==> src/rtl/led_seq_ctrl.sv <==
// LED bank sequencer: debounced pushbutton control, speed-selectable prescaler,
// and four LED patterns driven from a small IDLE/RUN/PAUSE state machine.
module led_seq_ctrl #(
    parameter int unsigned BASE_DIV  = 2_500_000,
    parameter int unsigned DB_CYCLES = 1_000_000
) (
    input  logic       CLOCK_50,
    input  logic [3:0] KEY,
    input  logic [9:0] SW,
    output logic [9:0] LEDR,
    output logic [7:0] LEDG
);
    localparam int DBW = $clog2(DB_CYCLES + 1);
    localparam logic [DBW-1:0] DB_LAST = DBW'(DB_CYCLES - 1);
    localparam logic [31:0] BASE_W = 32'(BASE_DIV);

    typedef enum logic [1:0] {
        S_IDLE  = 2'b00,
        S_RUN   = 2'b01,
        S_PAUSE = 2'b10
    } state_t;

    logic       w_rst_n;
    logic [2:0] r_sync1;
    logic [2:0] r_sync2;
    logic [2:0] w_press;
    logic       w_run;
    logic       w_step;
    logic       w_clr;
    logic       w_unused;

    assign w_rst_n  = KEY[0];
    assign w_run    = w_press[0];
    assign w_step   = w_press[1];
    assign w_clr    = w_press[2];
    assign w_unused = ^SW[5:2];

    always_ff @(posedge CLOCK_50 or negedge w_rst_n) begin
        if (!w_rst_n) begin
            r_sync1 <= 3'b111;
            r_sync2 <= 3'b111;
        end else begin
            r_sync1 <= KEY[3:1];
            r_sync2 <= r_sync1;
        end
    end

    // One pulse per press: the counter saturates and the key disarms until it reads high again.
    for (genvar g = 0; g < 3; g++) begin : g_db
        logic [DBW-1:0] r_cnt;
        logic           r_armed;

        assign w_press[g] = r_armed & ~r_sync2[g] & (r_cnt == DB_LAST);

        always_ff @(posedge CLOCK_50 or negedge w_rst_n) begin
            if (!w_rst_n) begin
                r_cnt   <= '0;
                r_armed <= 1'b1;
            end else if (r_sync2[g]) begin
                r_cnt   <= '0;
                r_armed <= 1'b1;
            end else if (w_press[g]) begin
                r_armed <= 1'b0;
            end else if (r_armed) begin
                r_cnt <= r_cnt + 1'b1;
            end
        end
    end

    state_t      r_state, w_state_n;
    logic [1:0]  r_mode, w_mode_n;
    logic        r_dir, w_dir_n;
    logic [7:0]  r_pat, w_pat_n;
    logic [7:0]  r_ledg, w_ledg_n;
    logic [31:0] r_presc, w_presc_n;
    logic [31:0] r_limit, w_limit_n;
    logic [31:0] w_limit;
    logic        w_tick;
    logic        w_adv;
    logic [7:0]  w_adv_pat;
    logic        w_adv_dir;
    logic [7:0]  w_init_pat;

    assign w_limit    = BASE_W * (32'(SW[9:6]) + 32'd1) - 32'd1;
    assign w_tick     = (r_state == S_RUN) && (r_presc == r_limit);
    assign w_init_pat = SW[1] ? 8'h00 : 8'h01;

    always_comb begin
        w_adv_pat = r_pat;
        w_adv_dir = r_dir;
        case (r_mode)
            2'd0: w_adv_pat = {r_pat[6:0], r_pat[7]};
            2'd1: begin
                if (r_pat == 8'h80) begin
                    w_adv_dir = 1'b0;
                end else if (r_pat == 8'h01) begin
                    w_adv_dir = 1'b1;
                end
                w_adv_pat = w_adv_dir ? (r_pat << 1) : (r_pat >> 1);
            end
            2'd2: w_adv_pat = r_pat + 8'd1;
            default: w_adv_pat = r_pat ^ (8'd1 << r_ledg[2:0]);
        endcase
    end

    always_comb begin
        w_state_n = r_state;
        w_mode_n  = r_mode;
        w_dir_n   = r_dir;
        w_pat_n   = r_pat;
        w_ledg_n  = r_ledg;
        w_presc_n = r_presc;
        w_limit_n = r_limit;
        w_adv     = 1'b0;
        if (w_clr) begin
            w_state_n = S_IDLE;
            w_pat_n   = 8'h00;
            w_ledg_n  = 8'h00;
            w_presc_n = 32'd0;
        end else begin
            case (r_state)
                S_IDLE: begin
                    if (w_run) begin
                        w_state_n = S_RUN;
                        w_mode_n  = SW[1:0];
                        w_dir_n   = 1'b1;
                        w_pat_n   = w_init_pat;
                        w_presc_n = 32'd0;
                        w_limit_n = w_limit;
                    end
                end
                S_RUN: begin
                    // A tick coinciding with a pause press still advances.
                    w_adv = w_tick;
                    if (w_run) begin
                        w_state_n = S_PAUSE;
                        w_presc_n = 32'd0;
                    end else if (w_tick) begin
                        w_presc_n = 32'd0;
                        w_limit_n = w_limit;
                    end else begin
                        w_presc_n = r_presc + 32'd1;
                    end
                end
                S_PAUSE: begin
                    if (w_run) begin
                        w_state_n = S_RUN;
                        w_presc_n = 32'd0;
                        w_limit_n = w_limit;
                    end else begin
                        w_adv = w_step;
                    end
                end
                default: w_state_n = S_IDLE;
            endcase
            if (w_adv) begin
                w_pat_n  = w_adv_pat;
                w_dir_n  = w_adv_dir;
                w_ledg_n = r_ledg + 8'd1;
            end
        end
    end

    always_ff @(posedge CLOCK_50 or negedge w_rst_n) begin
        if (!w_rst_n) begin
            r_state <= S_IDLE;
            r_mode  <= 2'd0;
            r_dir   <= 1'b1;
            r_pat   <= 8'h00;
            r_ledg  <= 8'h00;
            r_presc <= 32'd0;
            r_limit <= 32'd0;
        end else begin
            r_state <= w_state_n;
            r_mode  <= w_mode_n;
            r_dir   <= w_dir_n;
            r_pat   <= w_pat_n;
            r_ledg  <= w_ledg_n;
            r_presc <= w_presc_n;
            r_limit <= w_limit_n;
        end
    end

    assign LEDR = {r_state, r_pat};
    assign LEDG = r_ledg;

endmodule

==> config.mk <==
export PLATFORM = ihp-sg13g2
export DESIGN_NAME = led_seq_ctrl
export DESIGN_NICKNAME = d
export VERILOG_FILES = /design/src/rtl/led_seq_ctrl.sv
export SDC_FILE = /design/constraint.sdc
export NUM_CORES = 1
export LEC_CHECK = 0
export BUFFER_PORTS_ARGS = -buffer_cell sg13g2_buf_2
export CELL_PAD_IN_SITES_DETAIL_PLACEMENT = 1
export CELL_PAD_IN_SITES_GLOBAL_PLACEMENT = 2
export CORE_MARGIN = 35
export CORE_UTILIZATION = 40
export CTS_CLUSTER_SIZE = 4
export DETAILED_ROUTE_END_ITERATION = 7
export GPL_TIMING_DRIVEN = 0
export PLACE_DENSITY_LB_ADDON = 0.1
export SYNTH_ARGS = -nofsm -noshare
export SYNTH_HDL_FRONTEND = slang
export SYNTH_SLANG_ARGS = --single-unit
==> constraint.sdc <==
create_clock -name CLOCK_50 -period 1.95 [get_ports CLOCK_50]
set_input_delay 0.0975 -clock CLOCK_50 [delete_from_list [all_inputs] [get_ports CLOCK_50]]
set_output_delay 0.0975 -clock CLOCK_50 [all_outputs]
set_load 0.02 [all_outputs]
==> results of run 1 <==
==> metal layers <==
metal	wire length [um]	GRT usage	part of all wire	vias to the layer above
Metal2	17400	0.152	0.55	3194
Metal4	693	0.000861	0.022	0
Metal5	0	0	0	-
Metal3	13500	0.0931	0.43	106
Metal1	-	-	-	3541
==> cell usage in the layout (no fill, tap or decap), types with 38 or more instances in the layout <==
cell / count
dfrbpq_1: 137
buf_1: 112
nor2_1: 92
nand2_1: 66
and2_1: 61
xor2_1: 58
buf_2: 56
xnor2_1: 56
inv_1: 49
nand3_1: 47
buf_8: 41
nand4_1: 38
a21oi_1: 38
==> metrics by stage <==
stage                      util  setup slack [ps]  instance area [um^2]  TNS [ps]
final                     0.482              92.7                 17600         0
after global routing      0.482             -66.6                 17600      -580
after CTS                 0.474              7.04                 17300         0
after detailed placement  0.427              -435                 15600    -10070
after global placement    0.415              -170                 15100    -18180
after floorplan               -               351                 14900         0
==> flip-flops by register name (all words and copies together) (netlist names) <==
register / count
g_db.r_cnt: 60
r_state: 2
r_dir: 1
r_sync2: 3
r_limit: 19
LEDG: 8
r_presc: 32
r_sync1: 3
g_db.r_armed: 3
r_mode: 2
r_pat: 8
==> cell type report <==
type | instances | area share
Multi-Input combinational cell | 660 | 0.396
Inverter | 36 | 0.0111
Clock inverter | 13 | 0.00402
Buffer | 76 | 0.0462
Timing Repair Buffer | 123 | 0.0643
Clock buffer | 49 | 0.0855
Sequential cell | 141 | 0.393
==> critical path, delay by kind of cell, from the launching register on <==
family          cells  cell delay, ps
flops               1             190
buf+inv             7             690
compound gates      2             210
simple gates        5             660
==> worst max path at each step <==
stage	start	endpoint	slack, ps	depth (start not counted)
floorplan	r_presc[0]	r_limit[21]	350	12
global placement	KEY[0]	LEDG[0]	-170	1
detailed placement	r_presc[0]	r_presc[30]	-430	15
CTS	g_db[0].r_armed	r_presc[25]	7	13
global route	r_state[0]	r_limit[5]	-70	10
finish	r_presc[3]	LEDG[1]	90	14
==> power groups by stage <==
stage	Combinational [mW]	Clock, mW	Sequential, mW
2_1_floorplan	0.0617	0	3.94
3_3_place_gp	0.119	0	3.96
3_5_place_dp	0.145	0	3.94
4_1_cts	0.151	3.57	3.91
5_1_grt	0.167	3.72	3.91
6_report	0.149	3.52	3.91
==> cells by family after synthesis <==
kind of cell    after synthesis
simple gates                423
flops                       141
buf+inv                     115
xor+xnor                    114
compound gates              106
mux                          17
==> repair_timing <==
item,4_1_cts,5_1_grt
hold endpoints to repair,6,0
gates resized for setup,21,21
pin swaps,6,13
cloned,0,0
hold buffers,5,0
endpoints found under the setup margin,51,57
setup buffers,7,29
==> impl_metrics.ini, run 1 <==
[logic_synthesis]
synthFlopType = dfrbpq_1
yosys.area_share.simple = 0.260
avgSynthCellArea_um2 = 16.3
yosysWarningCount = 1
synth_area_leader_cell = dfrbpq_1
synthDominantCellAreaShare = 0.463
synth.distinct_cells = 36
synth_most_common_cell = dfrbpq_1
synthesis.area_mm2 = 0.0149
netlist_instances = 916
synth_comb_area_leader = simple AND/OR/NAND/NOR gates
synth-seq-area-share = 0.463
muxShareOfSynthArea = 0.0207
synth_commonest_cells = dfrbpq_1, nor2_1, nand2_1
synth_compound_area_frac = 0.0718
syn_nets = 931
synthTopCellsByArea = dfrbpq_1, xor2_1, xnor2_1
ys_ff_latch = 141
synth_xor_area_frac = 0.111

[layout]
fillCellCount = 2480
multi_input_area_mm2 = 0.00697
drive_above_1_share = 0.143
finish.net_count = 1102
stdcell_count = 1098
n_antenna_cell = 0
area_delta_synth_final_pct = 18.0
register_area_mm2 = 0.00691

[drt]
drc = 0
wire_per_inst_um = 28.8
drt_iter0_drc = 310
vias = 6841
firstDrtPassIters = 4
drt-total-wl_um = 31700
avgViaCountPerCell = 6.23
antenna_left = 0

[sta]
maxSlewHeadroom = 0.822
clock_skew_ps = 15.3
finalCritPeriodShare = 0.952
fanout_violations = 1
setup_viol = 0
post-route-min-period_ps = 1860
worst_pin_slew_ps = 447
hold_ws_ps = 52.8
fmax_mhz = 538
report.final.slew_viol_count = 0
hold_viol_final = 0
rsz0062_at_grt = true

[floorplanning]
taps = 0
die-width_um = 263
io_pins = 33
initial_core_util = 0.409
die_h_um = 263
dieArea_mm2 = 0.0692
core_area_mm2 = 0.0365
rows = 50

[clock_tree]
clock_tree.htree_level_count = 5
clk_latency_ps = 380
cts_root_buffer = buf_8
cts_buffer_depth = 3
numCtsBuffers = 49
cts.clk_slew.worst_paths_ps = 30
cts.sinks = 141
cts_tree = built

[worst_setup_path]
arrival_ps = 2110
critPathCaptureType = flip-flop
reg2reg_slack_ps = 90
crit-reg2reg-launch = r_presc[3]
r2r-end = LEDG[1]
crit_path_start_kind = flip-flop
path_class = flip-flop to flip-flop
worstPathRequired_ps = 2210
crit_top_cell = buf_1
cp_max_fo = 8
reg2reg_depth = 14
cpPeakStageDelay_ps = 200
crit_chain = buf_1 > nor4_2 > a22oi_1 > buf_1 > buf_1 > buf_1 > nor4_1 > nand4_1 > buf_4 > nand2_2 > buf_2 > buf_2 > nand3_1 > a21oi_1
critPathSlowestCell = nor4_1

[power_and_ir_drop]
leakage_nw = 1180
p_comb_frac = 0.020
p_int_mw = 6.41
power.density_mw_per_mm2 = 431
total_power_mw = 7.58
seqPwrFrac = 0.516
clock_power_share = 0.464
peakVddDrop_mv = 12.7
netSwitchingFraction = 0.155
netSwitchingPower_mw = 1.17

[min_path]
whs_path_depth = 4
min-delay-start = SW[7]
worstHoldPathType = input pin to flip-flop
min_to = r_limit[18]

[place]
place_inst = 998
portBuffers = 26
gp_congestion = 0.481
place_hpwl_um = 23500

[status]
status = finished with violations
failed_checks = max-fanout violations

[global_routing]
grt-ovfl-total = 0
grt_max_degree = 17
track_usage = 0.0600
grt_pass1_vias = 7270
antenna_found_initial = 0
grt_pass1_wl_um = 49700

[job]
cap_violations = 0
Note: power is estimated with default switching activity, not from simulation.
==> run 2, diff against run 1 <==
ABC_AREA = 1   (was not set)
==> impl_metrics.ini, run 2 <==
[clock_tree]
cts_root_buffer = buf_8
cts.clk_slew.worst_paths_ps = 30
clock_tree.htree_level_count = 5
cts_tree = built
numCtsBuffers = 49
cts.sinks = 141
clk_latency_ps = 370
cts_buffer_depth = 3

[floorplanning]
io_pins = 33
die-width_um = 259
dieArea_mm2 = 0.0669
die_h_um = 259
initial_core_util = 0.408
core_area_mm2 = 0.0349
taps = 0
rows = 49

[place]
place_inst = 1089
gp_congestion = 0.495
place_hpwl_um = 23900
dp_slack_ps = -479
portBuffers = 25

[sta]
maxSlewHeadroom = 0.876
post-route-min-period_ps = 2040
worst_slack_ps = -91.4
hold_viol_final = 0
report.final.slew_viol_count = 0
worst_pin_slew_ps = 311
fmax_mhz = 490
fanout_violations = 1
clock_skew_ps = 5.76
finalCritPeriodShare = 1.05
final.setup.tns_ps = -474
setup_viol = 10
hold_ws_ps = 53.9
rsz0062_at_grt = true

[logic_synthesis]
avgSynthCellArea_um2 = 13.9
synth_commonest_cells = inv_1, nor2_1, dfrbpq_1
syn_nets = 1042
synth-seq-area-share = 0.485
synthTopCellsByArea = dfrbpq_1, nor2_1, inv_1
synth.distinct_cells = 35
synth_area_leader_cell = dfrbpq_1
synthFlopType = dfrbpq_1
synthDominantCellAreaShare = 0.485
yosysWarningCount = 1
synthesis.area_mm2 = 0.0142
netlist_instances = 1027
ys_ff_latch = 141
synth_most_common_cell = inv_1

[layout]
final_util = 0.507
final_cell_mix = inv_1, buf_1, nor2_1
area_delta_synth_final_pct = 24.3
mostFrequentLayoutCell = inv_1
stdcell_count = 1262
largest-register = g_db.r_cnt
fillCellCount = 2464
top_regs = g_db.r_cnt: 60 flops, r_presc: 32 flops, r_limit: 19 flops
finish.net_count = 1266
largest_reg_flops = 60
drive_above_1_share = 0.184
register_area_mm2 = 0.00693
multi_input_area_mm2 = 0.00638
n_antenna_cell = 0

[worst_setup_path]
critPathSlowestCell = nor4_2
crit_family = simple AND/OR/NAND/NOR gates
crit_chain = nand2_2 > nor3_2 > nand2_2 > buf_2 > nor2_2 > nand2_2 > nor2_2 > nand2_2 > nor3_2 > nand4_1 > nor3_2 > nand4_1 > nor4_2 > buf_1 > nor3_2
cpPeakStageDelay_ps = 200
arrival_ps = 2280
path_buf_inv = 2
cp_max_fo = 4
critPathCaptureType = flip-flop
path_class = flip-flop to flip-flop
worstPathRequired_ps = 2190
crit_path_start_kind = flip-flop

[job]
cap_violations = 0

[global_routing]
grt-ovfl-total = 0
track_usage = 0.0641
antenna_found_initial = 0
grt_pass1_vias = 7976
grt_max_degree = 17
grt_pass1_wl_um = 50900

[drt]
wire_per_inst_um = 26.0
vias = 7542
drt-total-wl_um = 32800
drc = 0
firstDrtPassIters = 4
drt_iter0_drc = 325
antenna_left = 0
avgViaCountPerCell = 5.98

[min_path]
worstHoldPathType = input pin to flip-flop

[power_and_ir_drop]
leakage_nw = 1050
peakVddDrop_mv = 7.67
power.density_mw_per_mm2 = 440

[status]
status = finished with violations
failed_checks = max-fanout violations, negative setup slack
==> run 2: power breakdown <==
group	switching [mW]	internal, mW	total [mW]
Combinational	0.151	0.0831	0.235
Clock	1.06	2.45	3.52
Sequential	0.0419	4.00	4.05
==> run 2: timing repair <==
item,in CTS,in global routing
setup buffers,63,63
hold buffers,6,0
endpoints found under the setup margin,72,82
gates resized for setup,59,76
pin swaps,28,48
endpoints found under the hold margin,7,0
cloned,0,0
==> run 2: area by class of cell <==
| type | count | share of cell area |
|---|---|---|
| Sequential cell | 141 | 0.391 |
| Multi-Input combinational cell | 676 | 0.361 |
| Clock buffer | 49 | 0.0850 |
| Timing Repair Buffer | 174 | 0.0849 |
| Inverter | 178 | 0.0582 |
| Buffer | 31 | 0.0162 |
| Clock inverter | 13 | 0.00400 |
==> run 2: stage by stage <==
stage | total power, mW | cell area, um^2
6_report | 7.80 | 17700
4_1_cts | 7.82 | 17100
3_5_place_dp | 4.29 | 14700
2_1_floorplan | 4.18 | 14200
3_3_place_gp | 4.28 | 14500
5_1_grt | 8.01 | 17700
==> run 2: kinds of logic after synthesis <==
kind of cell	Yosys count	share of synthesized area
AOI/OAI and AO/OA	163	0.114
DFF	141	0.485
muxes	1	0.00127
and+or+nand+nor	499	0.297
buffers and inverters	210	0.0890
xor gates and xnor gates	13	0.0132
==> run 2: worst min-delay path: cells and delay by family <==
kind | cells | cell delay [ps]
buffers and inverters | 2 | 190
AO/OA/AOI/OAI | 1 | 100
==> run 2: layer usage <==
layer / wire [um] / vias to the layer above / global-route usage / part of all wire
Metal2: 17600 / 3508 / 0.156 / 0.54
Metal5: 21 / - / 0 / 0.00064
Metal4: 393 / 2 / 0 / 0.012
Metal3: 14800 / 73 / 0.106 / 0.45
Metal1: - / 3959 / - / -
==> run 2: worst paths after layout <==
path                       startpoint  cells past startpoint  slack (ps)               end
setup / recovery           r_presc[1]                     15         -90       r_presc[21]
hold / removal                  SW[6]                      3          50        r_limit[5]
setup reg to reg           r_presc[1]                     15         -90       r_presc[21]
hold reg to reg            r_sync1[2]                      0         190        r_sync2[2]
max in group asynchronous      KEY[0]                      6         830  g_db[2].r_cnt[5]
min in group asynchronous      KEY[0]                      3         270          r_pat[1]
==> run 3, diff against run 2 <==
SETUP_SLACK_MARGIN = 0.1   (was not set)
==> impl_metrics.ini, run 3 (synthesis results as in run 2) <==
[status]
status = finished with violations
failed_checks = max-fanout violations, negative setup slack

[global_routing]
track_usage = 0.0662
grt-ovfl-total = 0
grt_util_metal4 = 0.000453
metal2_usage = 0.164
busiest_layer = Metal2
grt_max_degree = 17
metal3_usage = 0.106
grt_pass1_vias = 8142
grt_pass1_wl_um = 52500
antenna_found_initial = 0

[worst_setup_path]
crit-reg2reg-launch = g_db[2].r_cnt[1]
cp_max_fo = 4
critPathCapture = g_db[2].r_cnt[5]
critPathLaunch = g_db[2].r_cnt[1]
critPathCaptureType = flip-flop
reg2reg_depth = 28
r2r-end = g_db[2].r_cnt[5]
worstPathRequired_ps = 2190
arrival_ps = 2490
cpPeakStageDelay_ps = 200
critPathSlowestCell = dfrbpq_2
path_class = flip-flop to flip-flop
reg2reg_slack_ps = -290
crit_path_start_kind = flip-flop
crit_top_cell = buf_1

[layout]
final_cell_mix = buf_1, inv_1, nor2_1
mostFrequentLayoutCell = buf_1
top_regs = g_db.r_cnt: 60 flops, r_presc: 32 flops, r_limit: 19 flops
finish.net_count = 1334
largest-register = g_db.r_cnt
area_delta_synth_final_pct = 32.6
stdcell_count = 1330
largest_reg_flops = 60
multi_input_area_mm2 = 0.00662
register_area_mm2 = 0.00695
fillCellCount = 2429
postLayoutCellArea_mm2 = 0.0189
n_antenna_cell = 0
drive_above_1_share = 0.259

[sta]
maxSlewHeadroom = 0.867
worst_slack_ps = -294
post-route-min-period_ps = 2240
hold_viol_final = 0
fanout_violations = 1
rsz0062_at_grt = true
fmax_mhz = 446
worst_pin_slew_ps = 333
report.final.slew_viol_count = 0
clock_skew_ps = 5.03
finalCritPeriodShare = 1.15
setup_viol = 19

[place]
portBuffers = 25
place_hpwl_um = 23900
place_area_mm2 = 0.0147
place_inst = 1089
gp_congestion = 0.495

[floorplanning]
rows = 49
dieArea_mm2 = 0.0669
die_h_um = 259
die-width_um = 259
initial_core_util = 0.408
core_area_mm2 = 0.0349
taps = 0
io_pins = 33

[drt]
avgViaCountPerCell = 5.92
drc = 0
wire_per_inst_um = 26.2
antenna_left = 0
drt-total-wl_um = 34800
drt_iter0_drc = 317
firstDrtPassIters = 4
vias = 7870

[clock_tree]
clk_latency_ps = 370
cts.sinks = 141
cts_tree = built
cts.clk_slew.worst_paths_ps = 30
numCtsBuffers = 49
cts_buffer_depth = 3
clock_tree.htree_level_count = 5
cts_root_buffer = buf_8

[power_and_ir_drop]
power.density_mw_per_mm2 = 414
leakage_nw = 986
peakVddDrop_mv = 10.4

[job]
cap_violations = 0

[min_path]
worstHoldPathType = input pin to flip-flop
-- run 3: cell count changes in the layout (fill, tap and decap cells not counted), sizes merged --
cell  before  now
buf      248  316
-- run 3: area by class of cell --
cell class	instances	share of cell area
flip-flops and latches	141	0.367
multi-input cells	676	0.350
repair buffers	241	0.120
clock buffers	49	0.0796
inverters	178	0.0576
plain buffers	32	0.0209
clock inverters	13	0.00374
-- run 3: routing by layer --
metal,vias to the layer above,routed length (um),share of wire
Metal3,108,15000,0.43
Metal1,4091,-,-
Metal4,0,712,0.020
Metal2,3671,19200,0.55
Metal5,-,0,0
-- run 3: metrics by stage --
stage                     power (mW)  setup TNS [ps]  hold WS (ps)  worst slack (ps)   util
final                           7.83           -2740          52.5              -294  0.541
after global routing            8.04           -7840          54.8              -420  0.541
after CTS                       7.83           -1280          31.1              -158  0.503
after detailed placement        4.29          -16290           186              -479  0.422
after global placement          4.28          -40960           184              -474  0.414
after floorplan                 4.18               0           148               120      -
-- run 3: how the worst min path moves through the flow --
stage / startpoint / end / depth (start not counted)
after CTS: SW[6] / r_limit[18] / 4
after floorplan: KEY[1] / r_sync1[0] / 1
after detailed placement: r_sync1[2] / r_sync2[2] / 0
after global placement: r_sync1[1] / r_sync2[1] / 0
final: SW[6] / r_limit[5] / 3
after global routing: SW[6] / r_limit[18] / 4
-- run 3: power breakdown --
group,total [mW],switching (mW),internal [mW]
sequential,4.05,0.0390,4.01
clock,3.52,1.07,2.45
combinational,0.260,0.165,0.0947
-- run 3: timing repair --
item	CTS	global route
setup endpoints to repair	88	101
setup buffers	99	74
pin swaps	39	69
endpoints found under the hold margin	7	0
resized for setup	111	158
hold buffers	6	0
-- run 3: worst max-delay path, delay by kind of cell, from the launching register on --
family	cells	cell delay, ps
and+or+nand+nor	4	270
AOI/OAI and AO/OA	1	70
buffers and inverters	23	1560
DFF	1	200
